File: config.mk
export PLATFORM = ihp-sg13g2
export DESIGN_NAME = aes_block_sequencer
export DESIGN_NICKNAME = d
export VERILOG_FILES = /design/src/rtl/aes_block_sequencer.sv
export SDC_FILE = /design/constraint.sdc
export NUM_CORES = 1
export LEC_CHECK = 0
export BUFFER_PORTS_ARGS = -buffer_cell sg13g2_buf_1
export CORE_AREA = 18 18 300 303
export CTS_BUF_LIST = sg13g2_buf_8
export DETAILED_ROUTE_END_ITERATION = 10
export DIE_AREA = 0 0 318 321
export HOLD_SLACK_MARGIN = 0.08
export PLACE_DENSITY = 0.79
export REMOVE_ABC_BUFFERS = 1
export SKIP_LAST_GASP = 1
export SYNTH_ARGS = -nofsm -noshare
export SYNTH_HDL_FRONTEND = slang
export SYNTH_SLANG_ARGS = --single-unit
File: constraint.sdc
create_clock -name clk -period 1.14 [get_ports clk]
set_input_delay 0.057 -clock clk [delete_from_list [all_inputs] [get_ports clk]]
set_output_delay 0.057 -clock clk [all_outputs]
set_load 0.005 [all_outputs]
File: src/rtl/aes_block_sequencer.sv
// Start/done handshake controller for a single-block AES core, with block counter and watchdog.
// Build option: define AES_SEQ_CBC_EN to compile in CBC chaining (default build is ECB only).
module aes_block_sequencer #(
  parameter int TIMEOUT = 16,
  parameter int CNT_W   = 32
) (
  input  logic             clk,
  input  logic             rst_n,
  input  logic             cfg_encrypt,
  input  logic [127:0]     cfg_key,
  input  logic             iv_load,
  input  logic [127:0]     iv,
  input  logic             in_valid,
  output logic             in_ready,
  input  logic [127:0]     in_data,
  output logic             out_valid,
  input  logic             out_ready,
  output logic [127:0]     out_data,
  output logic             core_start,
  output logic             core_encrypt,
  output logic [127:0]     core_data,
  output logic [127:0]     core_key,
  input  logic             core_done,
  input  logic [127:0]     core_result,
  output logic [CNT_W-1:0] blk_count,
  output logic             err
);
  localparam int              WC_W    = $clog2(TIMEOUT + 1);
  localparam logic [WC_W-1:0] WC_LAST = WC_W'(TIMEOUT - 1);

  typedef enum logic [1:0] {S_IDLE, S_ISSUE, S_WAIT, S_OUT} state_e;

  state_e           state_q, state_d;
  logic [WC_W-1:0]  wcnt_q, wcnt_d;
  logic [127:0]     core_data_q, core_data_d;
  logic [127:0]     core_key_q, core_key_d;
  logic             core_enc_q, core_enc_d;
  logic [127:0]     out_data_q, out_data_d;
  logic [CNT_W-1:0] blk_count_q, blk_count_d;
  logic             err_q, err_d;
  logic             accept, iv_take, done_ok;
  logic [127:0]     blk_in, blk_out;

  // in_ready is forced low while reset is asserted, not just by the IDLE state.
  assign in_ready = rst_n && (state_q == S_IDLE) && !iv_load;
  assign accept   = in_valid && in_ready;
  assign iv_take  = (state_q == S_IDLE) && iv_load;
  assign done_ok  = (state_q == S_WAIT) && core_done;

`ifdef AES_SEQ_CBC_EN
  logic [127:0] chain_q, chain_d;
  logic [127:0] pend_q, pend_d;

  assign blk_in  = cfg_encrypt ? (in_data ^ chain_q) : in_data;
  assign blk_out = core_enc_q ? core_result : (core_result ^ chain_q);

  // Decrypt chains on the ciphertext, held in pend_q until the block completes.
  always_comb begin
    chain_d = chain_q;
    pend_d  = pend_q;
    if (iv_take) chain_d = iv;
    if (accept)  pend_d  = in_data;
    if (done_ok) chain_d = core_enc_q ? core_result : pend_q;
  end

  always_ff @(posedge clk or negedge rst_n) begin
    if (!rst_n) begin
      chain_q <= '0;
      pend_q  <= '0;
    end else begin
      chain_q <= chain_d;
      pend_q  <= pend_d;
    end
  end
`else
  logic [127:0] unused_iv;
  assign unused_iv = iv;
  assign blk_in    = in_data;
  assign blk_out   = core_result;
`endif

  always_comb begin
    state_d     = state_q;
    wcnt_d      = wcnt_q;
    core_data_d = core_data_q;
    core_key_d  = core_key_q;
    core_enc_d  = core_enc_q;
    out_data_d  = out_data_q;
    blk_count_d = blk_count_q;
    err_d       = err_q;
    if (iv_take) err_d = 1'b0;
    unique case (state_q)
      S_IDLE: begin
        if (accept) begin
          core_data_d = blk_in;
          core_key_d  = cfg_key;
          core_enc_d  = cfg_encrypt;
          state_d     = S_ISSUE;
        end
      end
      S_ISSUE: begin
        wcnt_d  = '0;
        state_d = S_WAIT;
      end
      // core_done takes priority over the watchdog terminal count.
      S_WAIT: begin
        if (done_ok) begin
          out_data_d  = blk_out;
          blk_count_d = blk_count_q + CNT_W'(1);
          state_d     = S_OUT;
        end else if (wcnt_q == WC_LAST) begin
          err_d   = 1'b1;
          state_d = S_IDLE;
        end else begin
          wcnt_d = wcnt_q + WC_W'(1);
        end
      end
      S_OUT: begin
        if (out_ready) state_d = S_IDLE;
      end
      default: state_d = S_IDLE;
    endcase
  end

  always_ff @(posedge clk or negedge rst_n) begin
    if (!rst_n) begin
      state_q     <= S_IDLE;
      wcnt_q      <= '0;
      core_data_q <= '0;
      core_key_q  <= '0;
      core_enc_q  <= 1'b0;
      out_data_q  <= '0;
      blk_count_q <= '0;
      err_q       <= 1'b0;
    end else begin
      state_q     <= state_d;
      wcnt_q      <= wcnt_d;
      core_data_q <= core_data_d;
      core_key_q  <= core_key_d;
      core_enc_q  <= core_enc_d;
      out_data_q  <= out_data_d;
      blk_count_q <= blk_count_d;
      err_q       <= err_d;
    end
  end

  assign out_valid    = (state_q == S_OUT);
  assign core_start   = (state_q == S_ISSUE);
  assign core_encrypt = core_enc_q;
  assign core_data    = core_data_q;
  assign core_key     = core_key_q;
  assign out_data     = out_data_q;
  assign blk_count    = blk_count_q;
  assign err          = err_q;
endmodule

==> results.py, run 1 <==
metrics = {
    "synthesis": {
        "yosysSeqAreaShare": 0.693,
        "synth_area_leaders": "dfrbpq_1 (69%), mux2_1 (23%), buf_4 (1.6%), xnor2_1 (1.1%), buf_2 (0.48%)",
        "synth_area_um2": 30000,
        "synth_area_leader_cell": "dfrbpq_1",
        "yosysWarnings": 1,
        "synth_top_cell_area_share": 0.693,
        "yosysUniqueCellTypes": 26,
        "netlist_instances": 999,
        "syn_avg_cell_area_um2": 30.1,
        "ys_ff_latch": 425,
    },
    "timing": {
        "max-slew-margin-rel": 0.891,
        "hold_viol_final": 0,
        "drv_fanout": 0,
        "rsz0062_at_grt": "true",
        "finalClockSkew_ps": 9.15,
        "fin_crit_sh": 1.02,
        "tns_ps": -122,
        "holdWs_ps": 151,
        "setup_ws_ps": -27.2,
        "finalSetupViolCount": 13,
        "slew_viol_final": 0,
        "fmax_ghz": 0.857,
        "tightest_slew_ps": 273,
        "fin_crit_ps": 1170,
    },
    "grt": {
        "antenna_found_initial": 0,
        "grt_usage": 0.130,
        "grt_max_degree": 9,
        "grt-ovfl-total": 0,
        "grt_pass1_vias": 15789,
        "grt_pass1_wl_mm": 146,
    },
    "worst_hold_path": {
        "hold-path-endpoint": "wcnt_q[4]",
        "holdPathStages": 4,
        "min_path_type": "input pin to flop",
        "min-delay-start": "core_done",
    },
    "floorplanning": {
        "die_y_um": 321,
        "die_w_um": 318,
        "core_area_um2": 79900,
        "initial_core_util": 0.376,
        "dieArea_um2": 102000,
        "n_tap_cell": 0,
        "std_cell_rows": 75,
        "io_pins": 940,
    },
    "layout": {
        "fill_cells": 3599,
        "layout_common_cells": "buf_1 (933), dfrbpq_1 (425), dlygate4sd3_1 (387)",
        "n_antenna_cell": 0,
        "syn_to_final_growth_pct": 52.5,
        "multi_input_area_um2": 8430,
        "final_common_cell": "buf_1",
        "seq_area_um2": 20800,
        "layout-drive-gt1-share": 0.0725,
        "nets": 2941,
    },
    "setup_path": {
        "crit_chain": "dlygate4sd3_1 -> nor4_2 -> nand2_2 -> buf_8 -> buf_1 -> buf_4 -> mux2_1",
        "critPathLaunchType": "input pin",
        "cp.arrival_ps": 1350,
        "r2r_cells": 6,
        "regToRegSetupSlack_ps": -20,
        "cpPeakStageDelay_ps": 400,
        "cp_max_fo": 8,
        "critical-path-top-delay-family": "buffers and inverters",
        "cp_slowest_cell": "dlygate4sd3_1",
        "path_class": "input pin to flop",
        "reg2reg_from": "state_q[0]",
        "worstSetupEndpointType": "flop",
        "required_ps": 1330,
        "r2r_end": "core_data[109]",
        "cp.buffers_inverters": 4,
    },
    "route": {
        "drc": 0,
        "wl_mm": 104,
        "vias": 14749,
        "wl_per_cell_um": 43.1,
        "drt-vias-per-instance": 6.08,
        "antenna_left": 0,
        "first_pass_iters": 5,
        "initialDrtViolationCount": 971,
    },
    "placed_design": {
        "port_buffers": 811,
        "place_hpwl_mm": 70.9,
        "place_congestion": 0.686,
    },
    "power_and_ir_drop": {
        "clkPwrFrac": 0.148,
        "p_int_uw": 41300,
        "p_comb_frac": 0.252,
        "p_leak_uw": 2.62,
        "p_per_area_nw_per_um2": 1180,
        "ir_drop_mv": 22.1,
        "power.switching_uw": 12800,
        "seqPwrFrac": 0.600,
        "swShare": 0.237,
    },
    "cts": {
        "cts_buffers": 63,
        "clk_latency_ps": 320,
        "clockBufferDepth": 3,
        "cts_max_level": 3,
        "cts.sinks": 425,
        "root_buffer": "buf_8",
        "cts.clk_slew.worst_paths_ps": 40,
        "cts_tree": "done",
    },
    "status": {
        "violations": "setup timing",
        "status": "complete, but fails checks",
    },
    "flow_run": {
        "drv_cap": 0,
    },
}
==> stage by stage <==
stage	worst slack, ps	cells	area, um^2	util	power [uW]
2_1_floorplan	-5480	943	29300	-	38300
3_3_place_gp	-70.8	1955	37400	0.468	43700
3_5_place_dp	-265	1957	37400	0.468	44100
4_1_cts	-18.3	2419	45600	0.571	52800
5_1_grt	-91.6	2426	45800	0.574	55900
6_report	-27.2	2426	45800	0.574	54100
==> logic make-up after synthesis <==
| family | count (synthesis) | synth area share |
|---|---|---|
| compound gates | 14 | 0.00453 |
| xor+xnor | 32 | 0.0155 |
| buf+inv | 66 | 0.0272 |
| flops | 425 | 0.693 |
| mux | 385 | 0.233 |
| simple gates | 77 | 0.0272 |
==> layout make-up <==
cell class | count | share of cell area
Clock buffer | 65 | 0.0335
Clock inverter | 4 | 0.000594
Multi-Input combinational cell | 508 | 0.184
Sequential cell | 425 | 0.454
Timing Repair Buffer | 1414 | 0.326
Inverter | 10 | 0.00119
==> state kept, by name (all words and copies together) (netlist names) <==
register      cells
core_encrypt      1
blk_count        32
core_key        128
wcnt_q            5
core_data       128
out_data        128
state_q           2
err               1
==> repair_timing <==
item                                    in CTS  in global routing
pin swaps                                    2                 11
hold buffers                               387                  0
gates cloned                                 0                  0
setup buffers                                7                  8
resized for setup                           22                 27
hold endpoints to repair                   388                  0
endpoints found under the setup margin     234                240
==> tightest hold or removal path: cells and delay by family <==
kind	cells	cell delay, ps
AND/OR/NAND/NOR	2	170
buffers and inverters	2	200
==> worst max-delay path by stage <==
stage,startpoint,end,slack [ps],cells after the start
3_3_place_gp,state_q[1],core_key[118],-70,6
4_1_cts,state_q[0],core_key[35],-20,8
5_1_grt,state_q[0],core_data[88],-90,8
3_5_place_dp,state_q[1],core_data[42],-260,8
2_1_floorplan,state_q[1],core_data[0],-5480,3
6_report,iv_load,core_data[109],-30,7
==> Yosys cell counts (all sizes together) <==
cell type,number
a21o,2
nor2,7
xor2,10
mux2,385
nor2b,1
dfrbpq,425
a22oi,1
nand3,8
nand2b,1
nor4,9
buf,56
and3,5
a21oi,6
xnor2,22
nor3,11
nand4,10
nand2,12
and2,7
o21ai,5
inv,10
and4,6
==> power groups by stage <==
stage / clock [uW] / combinational (uW) / sequential, uW
2_1_floorplan: 0 / 6600 / 31700
3_3_place_gp: 0 / 11700 / 32000
3_5_place_dp: 0 / 11900 / 32100
4_1_cts: 7810 / 12900 / 32000
5_1_grt: 8480 / 14500 / 32900
6_report: 7980 / 13600 / 32500
==> metal layers <==
layer   global-route usage  vias to the layer above  wire (um)
Metal5            0.000333                        -        178
Metal4              0.0133                       16       5120
Metal1                   -                     6762          -
Metal2               0.306                     7347      51200
Metal3               0.210                      624      47900
Note: power is estimated with default switching activity, not from simulation.
==> run 2: changes to the inputs <==
==> constraint.sdc (replaced) <==
create_clock -name clk -period 1 [get_ports clk]
set_input_delay 0.05 -clock clk [delete_from_list [all_inputs] [get_ports clk]]
set_output_delay 0.05 -clock clk [all_outputs]
set_load 0.005 [all_outputs]
==> run 2 against run 1 <==
Compared with the run above:
- the flow still finishes with violations (setup timing)
- core utilization up 0.32 points
- via count increased by 2.1%
- global-route usage about the same
- setup slack worse by 170 ps
- die area unchanged
- final area up 0.56%
- clock power increased by 14%
- worst hold slack lost 62 ps
- wire length rose by 2.0%
- register-to-register slack got worse by 180 ps
- sequential power increased by 14%
- combinational power rose by 17%
==> results.py, run 2 (synthesis gave the netlist of run 1 again) <==
metrics = {
    "status": {
        "status": "complete, but fails checks",
        "violations": "setup timing",
    },
    "setup_path": {
        "required_ps": 1190,
        "cpPeakStageDelay_ps": 230,
        "worstSetupEndpointType": "flop",
        "cp_max_fo": 8,
        "r2r_end": "blk_count[11]",
        "critPathLaunchType": "flop",
        "path_class": "flop to flop",
        "r2r_cells": 7,
        "cp.arrival_ps": 1390,
        "cp_slowest_cell": "and4_2",
        "regToRegSetupSlack_ps": -200,
        "cp-startpoint": "state_q[1]",
        "crit_end": "blk_count[11]",
        "crit_chain": "nor2b_2 -> buf_8 -> and4_2 -> buf_8 -> buf_1 -> nand3_1 -> xnor2_1",
        "cpMostUsedCell": "buf_8",
        "reg2reg_from": "state_q[1]",
    },
    "timing": {
        "finalSetupViolCount": 380,
        "fmax_ghz": 0.834,
        "tightest_slew_ps": 272,
        "holdWs_ps": 88.3,
        "max-slew-margin-rel": 0.892,
        "slew_viol_final": 0,
        "hold_viol_final": 0,
        "drv_fanout": 0,
        "finalClockSkew_ps": 8.70,
        "setup_ws_ps": -198,
        "fin_crit_sh": 1.20,
        "rsz0062_at_grt": "true",
        "fin_crit_ps": 1200,
        "tns_ps": -26630,
    },
    "cts": {
        "cts_buffers": 63,
        "hold_buffers": 387,
        "cts.clk_slew.worst_paths_ps": 30,
        "cts_tree": "done",
        "clockBufferDepth": 3,
        "cts_max_level": 3,
        "clk_latency_ps": 320,
        "cts.sinks": 425,
        "root_buffer": "buf_8",
    },
    "power_and_ir_drop": {
        "finalPower_uw": 62200,
        "p_leak_uw": 2.61,
        "ir_drop_mv": 18.9,
        "p_per_area_nw_per_um2": 1350,
    },
    "grt": {
        "grt_usage": 0.130,
        "antenna_found_initial": 1,
        "grt_max_degree": 9,
        "grt_pass1_wl_mm": 146,
        "grt-ovfl-total": 0,
        "grt_pass1_vias": 15693,
    },
    "layout": {
        "seq_area_um2": 20800,
        "layout-drive-gt1-share": 0.0847,
        "final_util": 0.577,
        "syn_to_final_growth_pct": 53.4,
        "final_common_cell": "buf_1",
        "nets": 2959,
        "fill_cells": 3556,
        "multi_input_area_um2": 8460,
        "layout_common_cells": "buf_1 (926), dfrbpq_1 (422), dlygate4sd3_1 (387)",
    },
    "route": {
        "wl_mm": 107,
        "vias": 15060,
        "drt-vias-per-instance": 6.16,
        "drc": 0,
        "wl_per_cell_um": 43.6,
        "first_pass_iters": 5,
        "initialDrtViolationCount": 1057,
        "metal4WireLength_mm": 6.24,
        "wl_metal2_mm": 52.0,
        "antenna_left": 0,
        "wl_metal3_mm": 48.0,
    },
    "placed_design": {
        "port_buffers": 811,
        "place_congestion": 0.692,
        "detailedPlace.worstSlack_ps": -374,
        "place_hpwl_mm": 70.7,
    },
    "flow_run": {
        "drv_cap": 0,
    },
    "worst_hold_path": {
        "min_path_type": "input pin to flop",
    },
    "floorplanning": {
        "die_y_um": 321,
        "initial_core_util": 0.376,
        "n_tap_cell": 0,
        "io_pins": 940,
        "die_w_um": 318,
        "dieArea_um2": 102000,
        "std_cell_rows": 75,
        "core_area_um2": 79900,
    },
}
==> run 2: cell count changes in the layout (fill, tap and decap cells not counted), sizes merged <==
cell       delta
buf          +18
inv           -1
antennanp     +1
==> run 2: critical path: cells and delay by family (launching register included) <==
family	cells	cell delay (ps)
buf+inv	3	270
xor+xnor	1	130
simple gates	3	470
flops	1	200
==> run 2: final cells by class <==
type | instances | area share
antenna | 1 | 0.000118
clock buffer | 65 | 0.0333
clock inverter | 3 | 0.000473
inverter | 10 | 0.00118
multi-input combinational | 508 | 0.184
sequential | 425 | 0.452
timing repair buffer | 1432 | 0.329
==> run 2: worst min path at each step <==
stage,slack (ps),depth (start not counted),start,endpoint
floorplan,120,1,iv_load,in_ready
global placement,240,2,core_result[66],out_data[66]
detailed placement,240,2,core_result[58],out_data[58]
CTS,50,4,core_done,blk_count[3]
global route,50,4,core_done,blk_count[3]
finish,90,4,core_done,blk_count[3]
==> run 2: metal layers <==
metal   GRT usage  up-vias  part of all wire
Metal4     0.0109       17             0.059
Metal3      0.207      717              0.45
Metal5   0.000200        -            0.0020
Metal2      0.312     7544              0.49
Metal1          -     6782                 -
==> run 2: repair_timing <==
item	in CTS	in global routing
endpoints found under the hold margin	389	1
setup buffers	8	14
gates resized for setup	44	58
pin swaps	3	20
setup endpoints to repair	391	401
==> run 2: per-stage QoR <==
stage / std cells / cell area, um^2
6_report: 2444 / 46100
2_1_floorplan: 943 / 29300
3_5_place_dp: 1966 / 37300
4_1_cts: 2429 / 45500
5_1_grt: 2444 / 46100
3_3_place_gp: 1960 / 37200
==> run 2: power breakdown <==
group | switching, uW | internal, uW | total [uW]
Clock | 4330 | 4800 | 9130
Combinational | 7020 | 8920 | 15900
Sequential | 3440 | 33700 | 37100
==> run 3: changes to the inputs <==
--- a/config.mk
+++ b/config.mk
@@ -17,3 +17,4 @@
 export SYNTH_ARGS = -nofsm -noshare
 export SYNTH_HDL_FRONTEND = slang
 export SYNTH_SLANG_ARGS = --single-unit
+export TNS_END_PERCENT = 50
==> run 3 against run 2 <==
Compared with the run above:
- the flow still finishes with violations (setup timing)
- global-route usage did not move
- wire length fell by 1.1%
- final area is 0.57% lower
- largest power group unchanged
==> results.py, run 3 (synthesis gave the netlist of run 1 again) <==
metrics = {
    "timing": {
        "max-slew-margin-rel": 0.890,
        "rsz0062_at_grt": "true",
        "fmax_ghz": 0.874,
        "drv_fanout": 0,
        "setup_ws_ps": -144,
        "finalSetupViolCount": 372,
        "tns_ps": -25440,
        "hold_viol_final": 0,
        "tightest_slew_ps": 275,
        "slew_viol_final": 0,
        "fin_crit_sh": 1.14,
        "fin_crit_ps": 1140,
        "finalClockSkew_ps": 11.6,
    },
    "grt": {
        "use_metal2": 0.312,
        "grt_max_degree": 9,
        "grt_pass1_vias": 15693,
        "top_usage_layer": "Metal2",
        "grt_pass1_wl_mm": 146,
        "grt_usage": 0.130,
        "grt-ovfl-total": 0,
        "antenna_found_initial": 1,
        "use_metal4": 0.0109,
        "grt_use_metal3": 0.207,
    },
    "power_and_ir_drop": {
        "p_per_area_nw_per_um2": 1350,
        "p_leak_uw": 2.62,
        "ir_drop_mv": 20.4,
    },
    "cts": {
        "clockBufferDepth": 3,
        "root_buffer": "buf_8",
        "clk_latency_ps": 320,
        "cts.sinks": 425,
        "cts_tree": "done",
        "cts_max_level": 3,
        "cts_buffers": 63,
        "cts.clk_slew.worst_paths_ps": 30,
        "hold_buffers": 387,
    },
    "layout": {
        "layout_common_cells": "buf_1 (928), dfrbpq_1 (422), dlygate4sd3_1 (387)",
        "final_cell_area_um2": 45800,
        "fill_cells": 3587,
        "nets": 2953,
        "layout-drive-gt1-share": 0.0792,
        "final_common_cell": "buf_1",
        "seq_area_um2": 20800,
        "multi_input_area_um2": 8420,
        "syn_to_final_growth_pct": 52.5,
    },
    "route": {
        "vias": 14966,
        "wl_mm": 105,
        "initialDrtViolationCount": 1037,
        "first_pass_iters": 4,
        "antenna_left": 0,
        "wl_per_cell_um": 43.2,
        "drc": 0,
        "drt-vias-per-instance": 6.14,
    },
    "setup_path": {
        "regToRegSetupSlack_ps": -140,
        "cp_max_fo": 8,
        "required_ps": 1200,
        "crit_end": "blk_count[17]",
        "cp.arrival_ps": 1340,
        "cp-startpoint": "blk_count[1]",
        "critPathLaunchType": "flop",
        "r2r_cells": 5,
        "worstSetupEndpointType": "flop",
        "r2r_end": "blk_count[17]",
        "reg2reg_from": "blk_count[1]",
        "path_class": "flop to flop",
    },
    "status": {
        "status": "complete, but fails checks",
        "violations": "setup timing",
    },
    "floorplanning": {
        "die_y_um": 321,
        "core_area_um2": 79900,
        "dieArea_um2": 102000,
        "std_cell_rows": 75,
        "n_tap_cell": 0,
        "initial_core_util": 0.376,
        "io_pins": 940,
        "die_w_um": 318,
    },
    "placed_design": {
        "place_hpwl_mm": 70.7,
        "port_buffers": 811,
        "place_congestion": 0.692,
        "dpl_cell_area_um2": 37300,
    },
    "flow_run": {
        "drv_cap": 0,
    },
    "worst_hold_path": {
        "min-delay-start": "core_done",
        "min_path_type": "input pin to flop",
    },
}
run 3: cell count changes in the layout (fill, tap and decap cells not counted):
cell    previous run  this run
buf_8            106       101
nor3_1             7        11
nor3_2             4         0
buf_4             31        28
buf_1            926       928
buf_16             8         6
buf_2             39        41
and4_1             4         5
and4_2             2         1
nor4_1             2         3
nor4_2             7         6
run 3: per-layer routing:
layer,wire length (um),share of wire,vias up
Metal2,51700,0.49,7495
Metal4,5740,0.054,17
Metal3,47800,0.45,686
Metal5,168,0.0016,-
Metal1,-,-,6768
run 3: critical path, stage by stage, from the launching register on:
cell and delay [ps]:
dfrbpq_1 190, and4_1 200, and4_2 260, buf_8 110, nand4_1 140, xnor2_1 120
run 3: where the power goes:
part | total (uW) | internal, uW | switching [uW]
Sequential | 37100 | 33700 | 3400
Clock | 9120 | 4800 | 4320
Combinational | 15700 | 8730 | 6940
Total | 61900 | 47200 | 14700
run 3: metrics by stage:
step,instances,worst slack (ps),hold WS [ps],total power (uW),utilization
3_3_place_gp,1960,-203,238,49800,0.466
3_5_place_dp,1966,-374,240,50100,0.467
2_1_floorplan,943,-5620,125,43400,-
6_report,2438,-144,104,61900,0.573
5_1_grt,2438,-224,65.9,63900,0.573
4_1_cts,2429,-154,50.6,60100,0.570
run 3: repair_timing:
item,CTS,global route
endpoints found under the hold margin,389,1
gates resized for setup,44,33
setup endpoints to repair,391,401
cloned,0,0
pin swaps,3,15
setup buffers,8,8
run 3: final cells by class:
type,count,area share
multi-input combinational,508,0.184
clock inverter,3,0.000475
antenna,1,0.000119
inverter,10,0.00119
sequential,425,0.455
clock buffer,65,0.0335
timing repair buffer,1426,0.326
run 3: worst min-delay path by stage:
stage                         endpoint  cells after the start
after global placement    out_data[66]                      2
after CTS                 blk_count[3]                      4
after global routing      blk_count[3]                      4
after detailed placement  out_data[58]                      2
final                     blk_count[3]                      4
after floorplan               in_ready                      1
